File: src/rtl/pwm_capture.sv
// pwm_capture: measures the period and high time of a PWM waveform in clk
// cycles and flags a stuck (constant-level) input by timeout.
//
// Ports:
//   clk          clock
//   rstn         synchronous active-low reset
//   en           capture enable; 0 forces IDLE and clears counters/stuck
//   pwm_in       asynchronous PWM input
//   period_out   last complete period, zero-extended from CNT_W to 32 bits
//   high_out     last complete high time, zero-extended from CNT_W to 32 bits
//   meas_valid   one-cycle pulse when period_out/high_out update
//   stuck        no rising edge seen for TIMEOUT cycles
//   stuck_level  synchronised input level when stuck was set
//
// Parameters:
//   CNT_W        measurement counter width (matches the PWM top/compare field)
//   SYNC_STAGES  synchroniser depth on pwm_in, minimum 2
//   TIMEOUT      cycles without a rise before stuck; must be < 2^CNT_W-1
module pwm_capture #(
   parameter int unsigned      CNT_W       = 27,
   parameter int unsigned      SYNC_STAGES = 2,
   parameter logic [CNT_W-1:0] TIMEOUT     = 27'h7FFFFFE
) (
   input  logic        clk,
   input  logic        rstn,
   input  logic        en,
   input  logic        pwm_in,
   output logic [31:0] period_out,
   output logic [31:0] high_out,
   output logic        meas_valid,
   output logic        stuck,
   output logic        stuck_level
);

   localparam logic [CNT_W-1:0] CNT_MAX = '1;
   localparam logic [CNT_W-1:0] CNT_ONE = CNT_W'(1);

   typedef enum logic [1:0] {
      IDLE  = 2'd0,
      ARMED = 2'd1,
      STUCK = 2'd2
   } state_e;

   logic [SYNC_STAGES-1:0] sync_q, sync_d;
   logic                   prev_q, prev_d;
   logic [CNT_W-1:0]       pcnt_q, pcnt_d;
   logic [CNT_W-1:0]       hcnt_q, hcnt_d;
   state_e                 state_q, state_d;
   logic [CNT_W-1:0]       period_q, period_d;
   logic [CNT_W-1:0]       high_q, high_d;
   logic                   valid_q, valid_d;
   logic                   stuck_q, stuck_d;
   logic                   level_q, level_d;

   logic                   s_c;
   logic                   rise_c;

   // Counters saturate at all-ones instead of wrapping.
   function automatic logic [CNT_W-1:0] sat_inc(input logic [CNT_W-1:0] v);
      return (v == CNT_MAX) ? v : v + CNT_ONE;
   endfunction

   // Synchronised level and its rising edge.
   assign s_c    = sync_q[SYNC_STAGES-1];
   assign rise_c = s_c & ~prev_q;

   // Next-state, counter and result logic.
   always_comb begin
      sync_d   = {sync_q[SYNC_STAGES-2:0], pwm_in};
      prev_d   = s_c;
      state_d  = state_q;
      pcnt_d   = pcnt_q;
      hcnt_d   = hcnt_q;
      period_d = period_q;
      high_d   = high_q;
      valid_d  = 1'b0;
      stuck_d  = stuck_q;
      level_d  = level_q;

      if (!en) begin
         state_d = IDLE;
         pcnt_d  = '0;
         hcnt_d  = '0;
         stuck_d = 1'b0;
      end else begin
         unique case (state_q)
            IDLE: begin
               pcnt_d = '0;
               hcnt_d = '0;
               if (rise_c) begin
                  state_d = ARMED;
                  pcnt_d  = CNT_ONE;
                  hcnt_d  = CNT_ONE;
               end
            end

            ARMED: begin
               // A rise on the timeout cycle still counts as a valid period.
               if (rise_c) begin
                  period_d = pcnt_q;
                  high_d   = hcnt_q;
                  valid_d  = 1'b1;
                  pcnt_d   = CNT_ONE;
                  hcnt_d   = CNT_ONE;
               end else if (pcnt_q >= TIMEOUT) begin
                  state_d = STUCK;
                  stuck_d = 1'b1;
                  level_d = s_c;
               end else begin
                  pcnt_d = sat_inc(pcnt_q);
                  // s stays high from a rise until its fall, and the next high
                  // is always a new rise, so s=1 alone means "still in the high
                  // phase"; hcnt therefore freezes at the fall.
                  if (s_c) begin
                     hcnt_d = sat_inc(hcnt_q);
                  end
               end
            end

            STUCK: begin
               // Recovery restarts counting; the first period is not reported.
               if (rise_c) begin
                  state_d = ARMED;
                  stuck_d = 1'b0;
                  pcnt_d  = CNT_ONE;
                  hcnt_d  = CNT_ONE;
               end
            end

            default: begin
               state_d = IDLE;
               pcnt_d  = '0;
               hcnt_d  = '0;
            end
         endcase
      end
   end

   // State and data registers.
   always_ff @(posedge clk) begin
      if (!rstn) begin
         sync_q   <= '0;
         prev_q   <= 1'b0;
         pcnt_q   <= '0;
         hcnt_q   <= '0;
         state_q  <= IDLE;
         period_q <= '0;
         high_q   <= '0;
         valid_q  <= 1'b0;
         stuck_q  <= 1'b0;
         level_q  <= 1'b0;
      end else begin
         sync_q   <= sync_d;
         prev_q   <= prev_d;
         pcnt_q   <= pcnt_d;
         hcnt_q   <= hcnt_d;
         state_q  <= state_d;
         period_q <= period_d;
         high_q   <= high_d;
         valid_q  <= valid_d;
         stuck_q  <= stuck_d;
         level_q  <= level_d;
      end
   end

   // Zero-extended results.
   assign period_out  = 32'(period_q);
   assign high_out    = 32'(high_q);
   assign meas_valid  = valid_q;
   assign stuck       = stuck_q;
   assign stuck_level = level_q;

endmodule
File: config.mk
export PLATFORM = asap7
export DESIGN_NAME = pwm_capture
export DESIGN_NICKNAME = d
export VERILOG_FILES = /design/src/rtl/pwm_capture.sv
export SDC_FILE = /design/constraint.sdc
export NUM_CORES = 1
export LEC_CHECK = 0
export CORE_MARGIN = 1
export CORE_UTILIZATION = 35
export CORNER = TC
export CTS_BUF_LIST = BUFx8_ASAP7_75t_R
export DETAILED_ROUTE_END_ITERATION = 16
export DONT_BUFFER_PORTS = 1
export GPL_ROUTABILITY_DRIVEN = 1
export GPL_TIMING_DRIVEN = 0
export HOLD_SLACK_MARGIN = 12.0
export REMOVE_ABC_BUFFERS = 1
export SETUP_SLACK_MARGIN = 5.0
export SLEW_MARGIN = 20
export SYNTH_ARGS = -nofsm -noshare
export SYNTH_HDL_FRONTEND = slang
export SYNTH_SLANG_ARGS = --single-unit
File: constraint.sdc
# times in ps, capacitances in fF
create_clock -name clk -period 460 [get_ports clk]
set_clock_uncertainty 15 [all_clocks]
set_input_delay 138 -clock clk [delete_from_list [all_inputs] [get_ports clk]]
set_output_delay 138 -clock clk [all_outputs]
set_load 1 [all_outputs]
### Word level (Yosys, flattened, before mapping)

Index checks and enable logic that the tools add are counted.

| cells by class | value |
|---|---|
| add/subtract/negate cells | 2 |
| $lt $le $gt $ge | 1 |
| eq/ne operators | 12 |
| muxes and demuxes | 20 |
| bitwise gates (word level) | 3 |
| reductions and logical operators | 11 |

Operator list:

| cell | count |
|---|---|
| 27-bit two-way mux | 8 |
| 27-bit case mux with 3 select lines | 2 |
| 27-bit by 1-bit adder with 27-bit output, second input constant | 2 |
| 27-bit == test, second input constant | 2 |
| 27-bit >= comparator, second input constant | 1 |
| 3-bit inequality test, second input constant | 4 |
| 3-bit AND reduction | 4 |
| 4-bit AND reduction | 3 |
| 2-bit two-way mux | 3 |
| 2-bit inequality test, second input constant | 3 |
| 1-bit two-way mux | 5 |
| 2-bit case mux with 2 select lines | 1 |
| 2-bit by 1-bit == test with 1-bit output, second input constant | 1 |
| 2-bit == test, second input constant | 1 |
| 2-bit logical NOT | 1 |
| 2-bit by 1-bit inequality test with 1-bit output, second input constant | 1 |
| 1-bit NOT | 2 |
| 1-bit case mux with 2 select lines | 1 |
| 2-bit AND reduction | 1 |
| 2-bit nonzero test | 1 |
| 2-bit OR reduction | 1 |
| 1-bit bitwise AND | 1 |

| word-level totals | value |
|---|---|
| flip-flop bits (word level) | 116 |
| bits of input ports | 4 |
| output and inout bits | 67 |
| word-level logic and storage cells | 59 |

### Logic depth before layout (Yosys ltp)

Gate-level depths: netlist of the first run.

| depth | value |
|---|---|
| depth after elaboration | 6 |
| mapped depth | 10 |
| gate-level depth less buffers | 7 |

### Worst setup path after synthesis of the first run

OpenSTA, ideal clock, no wires.

| timing path | value |
|---|---|
| path kind | reg2reg |
| from | register hcnt_q[0] |
| to | register hcnt_q[23] |
| setup time | 20.5 ps |
| arrival | 340.8 ps |
| data required time | 424.5 ps |
| slack | 83.7 ps |
| cell stages (with the launch flop) | 9 |
| path buffers | 2 |
| clock period less this slack | 376.3 ps |
| cells stage by stage | DFFHQNx1 > OR5x1 > OR4x1 > BUFx3 > OR5x1 > NAND3x2 > BUFx6f > AO21x1 > AND4x2 |

| on the way | value |
|---|---|
| cells in the longest elaborated chain, start to end | 6 |
| elaborated cells on any way between the ends | 9 |
| classes of those cells | 1 x add/sub; 2 x eq/ne; 5 x mux; 1 x reduce/logical |

Ends and longest elaborated chain:

| element | line | source |
|---|---|---|
| from (decl) | 47 | `logic [CNT_W-1:0] hcnt_q, hcnt_d;` |
| from (signal assigned) | 156 | `hcnt_q <= hcnt_d;` |
| 27-bit by 1-bit adder with 27-bit output | 60 | `return (v == CNT_MAX) ? v : v + CNT_ONE;` |
| 27-bit two-way mux | 60 |  |
| 27-bit two-way mux | 114 | `if (s_c) begin` |
| 27-bit two-way mux | 105 | `end else if (pcnt_q >= TIMEOUT) begin` |
| 27-bit two-way mux | 99 | `if (rise_c) begin` |
| 27-bit case mux with 3 select lines | 86 | `unique case (state_q)` |

Parallel ways exist; a longest one is shown, timed or not. The select of a mux whose other input is x is not followed.
A chain may end at the register's enable or synchronous reset.

### Worst setup path after layout of the first run

| timing path | value |
|---|---|
| from | register hcnt_q[0] |
| to | register hcnt_q[0] |

Same word-level chain as after synthesis.

==> results of run 1 <==
-- sequential cells by signal, summed over array words and instances, names as in the netlist --
| name | cells |
|---|---|
| meas_valid | 1 |
| pcnt_q | 27 |
| high_q | 27 |
| prev_q | 1 |
| stuck_level | 1 |
| sync_q | 2 |
| hcnt_q | 27 |
| stuck | 1 |
| period_q | 27 |
| state_q | 2 |
-- cells by family (layout without fill, tap and decap cells) --
family,Yosys count,after routing
and+or+nand+nor,196,196
DFF,116,116
other,1,10
AOI/OAI and AO/OA,171,171
buffers and inverters,174,162
-- area by class of cell --
class | instances | area share, %
flip-flops and latches | 116 | 39.32
clock inverters | 8 | 0.5254
well taps | 110 | 3.729
inverters | 124 | 6.322
tie cells | 10 | 0.5085
multi-input cells | 367 | 43.80
clock buffers | 21 | 4.271
repair buffers | 9 | 1.525
-- where the power goes --
group / total (mW) / switching (mW) / internal, mW / leakage [nW]
clock: 0.269 / 0.111 / 0.158 / 5.40
sequential: 0.304 / 0.00203 / 0.302 / 25.4
combinational: 0.0132 / 0.00808 / 0.00507 / 51.5
total: 0.586 / 0.121 / 0.465 / 82.3
-- worst min-delay path by stage --
stage | end | cells after the start | slack (ps)
6_report | sync_q[1]$_SDFF_PN0_ | 2 | 47
4_1_cts | sync_q[1]$_SDFF_PN0_ | 2 | 47
2_1_floorplan | pcnt_q[26]$_SDFFE_PN0P_ | 1 | 44
3_3_place_gp | sync_q[1]$_SDFF_PN0_ | 2 | 47
3_5_place_dp | sync_q[1]$_SDFF_PN0_ | 2 | 47
5_1_grt | sync_q[1]$_SDFF_PN0_ | 2 | 48
-- tightest hold or removal path, stage by stage (launching register included) --
cell and delay [ps]:
DFFHQNx1 48, INVx1 8, AND2x2 19
-- routing by layer --
layer	share of wire, %	track usage, %	vias up
M5	2.6	1.804	2
M3	51	12.76	281
M7	0	0	-
M4	6.9	2.282	64
M1	-	-	2196
M6	0	0	2
M2	39	13.34	3001
-- synthesized netlist by cell type (16+ instances only) --
cell type	n
INVx1	123
DFFHQNx1	116
NAND2x1	68
OA211x2	64
BUFx2	44
AO21x1	35
OR3x1	30
OR4x1	26
AND3x1	25
OAI21x1	25
OA21x2	16
OR2x2	16
-- per-stage QoR --
step                util (%)  setup WS (ps)  setup TNS, ps
CTS                    38.31          21.24              0
floorplan                  -         -141.5          -7643
detailed placement     36.47          16.78              0
global placement       35.89         -209.5         -11151
finish                 38.31          18.55              0
global route           38.31          6.464              0
-- placed cells by master, fill, tap and decap left out, drive strengths merged, types with 3 or more instances in the layout --
cell    Yosys  final
AND2       11     11
AND3       25     25
AND4        5      5
AND5        3      3
AO21       35     35
AO32       13     13
AOI21       5      5
AOI211      5      5
BUF        50     30
DFFHQN    116    116
INV       124    132
NAND2      68     68
NOR2        4      4
OA21       16     16
OA211      64     64
OAI21      25     25
OR2        16     16
OR3        30     30
OR4        26     26
OR5         6      6
TIELO       1     10
==> results.md, run 1 <==
* Synth top area share at between 40% and 50%
* TritonCTS Buffers at 17
* Post-DP HPWL at 1069 um
* CTS sink cnt at 116
* Placer congestion estimate at 0.5663
* Via count at around 5500
* Clk Latency, worst-skew pair at slightly above 60 ps
* Post-CTS sizing at 0
* Critical Path Slowest Stage Cell: NAND3x2
* Post-synth top flop: DFFHQNx1
* Post-Place Cells at 736
* Critical Path RT at 495 ps
* Clock root buffer master: BUFx8
* Total gr overflow at 0
* Core Area at around 220 um^2
* Vias/cell at 7.250
* Launch point of the worst reg-to-reg path: hcnt_q[0]$_SDFFE_PN0P_
* Io pins at slightly above 70
* Hold crit path type: reg2reg
* Post-synthesis xor/xnor area fraction at 0%
* Status: completed
* Post-route ant nets at 0
* Routed WL per cell at 1.992 um
* Worst setup SP type: flop
* # DRC at 0
* CTS H-tree lvls at 4
* Avg Cell Area, Syn at 0.1228 um^2
* Fin. Hold Viols at 0
* # setup viols final at 0
* Compound-cell area share of the yosys netlist at 24.15%
* Largest net degree at the start of global routing at 62
* Flip-flop and latch count after synthesis at about 120
* Largest delay share family, worst path: simple AND/OR/NAND/NOR gates
* Adder-cell share of the synthesized area at 0%
* TritonCTS clock tree: built
* RSZ-0062 raised after global routing: false
* Fin area at 86.02 um^2
* Post-synth ARST share at 0%
* Reg2Reg Depth at 6
* Placed Instance Area at 81.90 um^2
* Clock transition at path regs at 14 ps
* Syn Inst Count at 658
* Initial drt markers at 168
* M3 WL at 777 um
* M4 WL post-DR at between 100 and 150 um
* Slowest Stage Delay on Critical Path at 74 ps
* CP Capture Point: hcnt_q[0]$_SDFFE_PN0P_
* M2 Wirelength at 599 um
* Period utilisation layout at 95.97%
* Initial Utilization at ~36%
* Slew at the pin closest to its max-slew limit at 161.3 ps
* Register Area at 33.83 um^2
* # diodes at 0
* 1st-pass router iterations at 4
* Worst Path Class, Setup: reg2reg
* Final Power at roughly 600 uW
* Die Y at 17.20 um
* Warning count from the yosys run at 1
* Synth unique cells at 33
* Synth area leaders: DFFHQNx1 (42%), OA211x2 (9.2%), NAND2x1 (7.4%)
* Floorplan die area at 295.7 um^2
* Crit-path cells: OR5x1 -> OR4x1 -> OR5x1 -> NAND3x2 -> OR2x2 -> OA211x2
* R2r endpoint: hcnt_q[0]$_SDFFE_PN0P_
* Vias in the first global route at 5294
* Worst slew margin relative to its limit at between 40% and 50%
* Critical path depth at 6
* Layout cell share with drive strength beyond 1 at 22.90%
* CP max FO at 34
* Multi-input logic area at 37.67 um^2
* Seq/Total Area, Yosys at 41.85%
* Layout Nets at 649
* R2r setup slk at 19 ps
* Hold_sp: sync_q[0]$_SDFF_PN0_
* Synthesized cell area at approximately 81 um^2
* Post-CTS Setup Bufs at 0
* Power Density at 6815 nW/um^2
* Area Overhead vs Synth at 6.421%
* Port Buffer Count at 0
* Post-Route WL at between 1500 and 2000 um
* Start point of the critical path: hcnt_q[0]$_SDFFE_PN0P_
* Max cap viols at 0
* # rows at 55
* Worst Path Arrival at 477 ps
* Main combinational cell family by area after synthesis: compound AO/OA/AOI/OAI gates
* Buf+Inv Stages, Crit Path at 0
* CP most frequent cell: OR5x1
* Maximum clock rate at 2.265 GHz
* Post-synthesis simple-gate area fraction at 22.46%
* Non-Filler Instances at 765
* Final min period at 441.5 ps
* Worst VDD drop at roughly 2.7 mV
* CP endpoint kind: flop
* Area leader, netlist: DFFHQNx1
* First-pass GRT wire length at 2454 um
* Gr usage total at under 10%
* Hold-fix buffers, CTS at 0
* Fillers at between 1000 and 1500
* Leak Pwr at 82.28 nW
* Chip Width at 17.20 um
* CTS max path bufs at 2
* Max Slew Vio Count at 0
* Hold WS at about 47 ps
(Power assumes the default switching activity.)
==> run 2, diff against run 1 <==
Settings changed: ABC_AREA set to 1.
==> results.md, run 2 <==
* Status: completed
* Placed Instance Area at 97.50 um^2
* Io pins at 71
* P_sw at about 150 uW
* Hold depth at 1
* # DRC at 0
* Post-synth ARST share at 0%
* Commonest non-fill, non-tap cell in the layout: INVx1
* Launch point of the worst reg-to-reg path: pcnt_q[21]$_SDFFE_PN0P_
* Seq/Total Area, Yosys at 35.37%
* Core Area at ~270 um^2
* Floorplan die area at 343.4 um^2
* Layout cell share with drive strength beyond 1 at 24.78%
* First-pass GRT wire length at 2913 um
* Register Area at 33.83 um^2
* R2r setup slk at between 30 and 40 ps
* Area leader, netlist: DFFHQNx1
* Crit-path cells: NOR2x1 -> AND2x2 -> NAND2x1 -> NOR2x1 -> NAND2x2 -> OAI21x1 -> INVx4 -> NAND2x2 -> BUFx6f -> BUFx6f -> AND2x2 -> NOR2x1
* Clk Latency, worst-skew pair at between 60 and 70 ps
* Largest net degree at the start of global routing at 56
* Vias in the first global route at 5627
* TNS Setup at 0 ps
* CP max FO at 26
* Fin. Hold Viols at 0
* Layout Nets at 790
* Flop pwr share at 49.8%
* # diodes at 0
* Non-Filler Instances at 919
* Chip Width at approximately 19 um
* Worst Path Arrival at roughly 460 ps
* Most frequent cells in the layout: INVx1 (124), DFFHQNx1 (116), NOR2x1 (98)
* Vias/cell at 6.603
* Synth area leaders: DFFHQNx1 (35%), OA21x2 (10%), NOR2x1 (9.0%)
* Switching Share at 25.05%
* Fin area at approximately 100 um^2
* Post-Route WL at 1822 um
* Total gr overflow at 0
* Int Power at 453.7 uW
* R2r endpoint: hcnt_q[20]$_SDFFE_PN0P_
* Synth unique cells at 29
* Hold WS at 34.68 ps
* Max Slew Vio Count at 0
* # rows at 60
* Post-route ant nets at 0
* Gate power share at 2.9%
* Worst hold endpoint: sync_q[1]$_SDFF_PN0_
* CTS H-tree lvls at 4
* Gr usage total at between 6 and 7%
* Die Y at 18.53 um
* Max cap viols at 0
* Worst slew margin relative to its limit at 34.28%
* Worst VDD drop at 2.189 mV
* CTS sink cnt at 116
* Hold_sp: sync_q[0]$_SDFF_PN0_
* Commonest cells post-synth: INVx1 (127), DFFHQNx1 (116), NOR2x1 (98), OA21x2 (97), NAND2x1 (71)
* Clock transition at path regs at 17 ps
* CP most frequent cell: NOR2x1
* Clock root buffer master: BUFx8
* Slowest Stage Delay on Critical Path at 70 ps
* Flip-flop and latch count after synthesis at 116
* CP endpoint kind: flop
* Synth top area share at 35.37%
* Port Buffer Count at 0
* Hold-fix buffers, CTS at 0
* Avg Cell Area, Syn at 0.1205 um^2
* CTS max path bufs at 2
* Maximum clock rate at 2.330 GHz
* Synthesized cell area at 95.65 um^2
* TritonCTS Buffers at 17
* TritonCTS clock tree: built
* Multi-input logic area at between 50 and 60 um^2
* Warning count from the yosys run at 1
* Via count at 6068
* Syn Inst Count at 794
* Buf+Inv Stages, Crit Path at 3
* Final min period at between 400 and 500 ps
* Reg2Reg Depth at 12
* RSZ-0062 raised after global routing: false
* # setup viols final at 0
* Period utilisation layout at 93.29%
* Hold crit path type: reg2reg
* Placer congestion estimate at 0.5446
* Worst Path Class, Setup: reg2reg
* Largest delay share family, worst path: simple AND/OR/NAND/NOR gates
* 1st-pass router iterations at 4
* Initial drt markers at 150
* Area Overhead vs Synth at 7.180%
* Critical Path Slowest Stage Cell: DFFHQNx1
* Cell with the most instances after synthesis: INVx1
* Post-synth top flop: DFFHQNx1
* Power Density at about 5900 nW/um^2
* Post-DP HPWL at 1287 um
* Post-Place Cells at 884
* Leak Pwr at 94.81 nW
* Slew at the pin closest to its max-slew limit at 210.3 ps
* Critical Path RT at 494 ps
* Worst setup SP type: flop
* Routed WL per cell at between 1.5 and 2 um
* Fillers at 1323
* Power share of the clock group at between 40 and 50%
* Initial Utilization at 35.85%
* Fin util at 38.42%
run 2: changes by cell type in the layout (fill, tap and decap cells not counted), moves of 14 or more:
cell	change
AND2x2	+14
OR3x1	-24
AOI21x1	+48
NAND3x1	+24
OA211x2	-63
OR2x2	-15
OR4x1	-24
OA21x2	+81
XOR2x2	+14
NOR2x1	+94
run 2: worst max path at each step:
stage          cells past startpoint                      end                    start  slack, ps
2_1_floorplan                      9  hcnt_q[23]$_SDFFE_PN0P_     sync_q[1]$_SDFF_PN0_       -240
6_report                          12  hcnt_q[20]$_SDFFE_PN0P_  pcnt_q[21]$_SDFFE_PN0P_         31
3_5_place_dp                      11  hcnt_q[13]$_SDFFE_PN0P_     sync_q[1]$_SDFF_PN0_       -232
3_3_place_gp                       9  hcnt_q[23]$_SDFFE_PN0P_     sync_q[1]$_SDFF_PN0_       -399
4_1_cts                           12  hcnt_q[20]$_SDFFE_PN0P_  pcnt_q[21]$_SDFFE_PN0P_         31
5_1_grt                           12  hcnt_q[20]$_SDFFE_PN0P_  pcnt_q[21]$_SDFFE_PN0P_         15
run 2: final cells by class:
class / count / share of cell area, %
timing repair buffer: 9 / 1.621
tie: 10 / 0.4267
multi-input combinational: 502 / 51.32
clock inverter: 14 / 1.436
sequential: 116 / 33.00
tap: 120 / 3.413
clock buffer: 18 / 3.072
inverter: 130 / 5.718
run 2: cells by family after synthesis:
kind of cell	after synthesis	synth area share [%]
XOR/XNOR	14	2.348
flip-flops	116	35.37
other	1	0.04573
AO/OA/AOI/OAI	226	25.17
buffers and inverters	175	9.649
AND/OR/NAND/NOR	262	27.42
run 2: metal layers:
metal | vias to the layer above | wire length (um) | part of all wire (%) | track usage [%]
M7 | - | 0 | 0 | 0
M6 | 0 | 0 | 0 | 0
M5 | 0 | 47 | 2.6 | 1.655
M4 | 47 | 137 | 7.5 | 2.807
M3 | 187 | 792 | 43 | 11.90
M2 | 3352 | 845 | 46 | 16.17
M1 | 2482 | - | - | -
run 2: repair_timing:
action,4_1_cts,5_1_grt
setup buffers,3,0
endpoints found under the setup margin,52,0
gates resized for setup,6,0
run 2: power groups by stage:
stage / logic [mW] / registers (mW) / clock network [mW]
2_1_floorplan: 0.0139 / 0.312 / 0
4_1_cts: 0.0179 / 0.302 / 0.291
3_5_place_dp: 0.0176 / 0.312 / 0
3_3_place_gp: 0.0163 / 0.312 / 0
5_1_grt: 0.0188 / 0.301 / 0.299
6_report: 0.0177 / 0.302 / 0.286
run 2: stage by stage:
step           total power, mW  setup WS [ps]
6_report                0.6055          30.89
5_1_grt                 0.6191          14.72
4_1_cts                 0.6103          31.07
3_5_place_dp            0.3292         -231.8
3_3_place_gp            0.3279         -398.5
2_1_floorplan           0.3254         -240.2
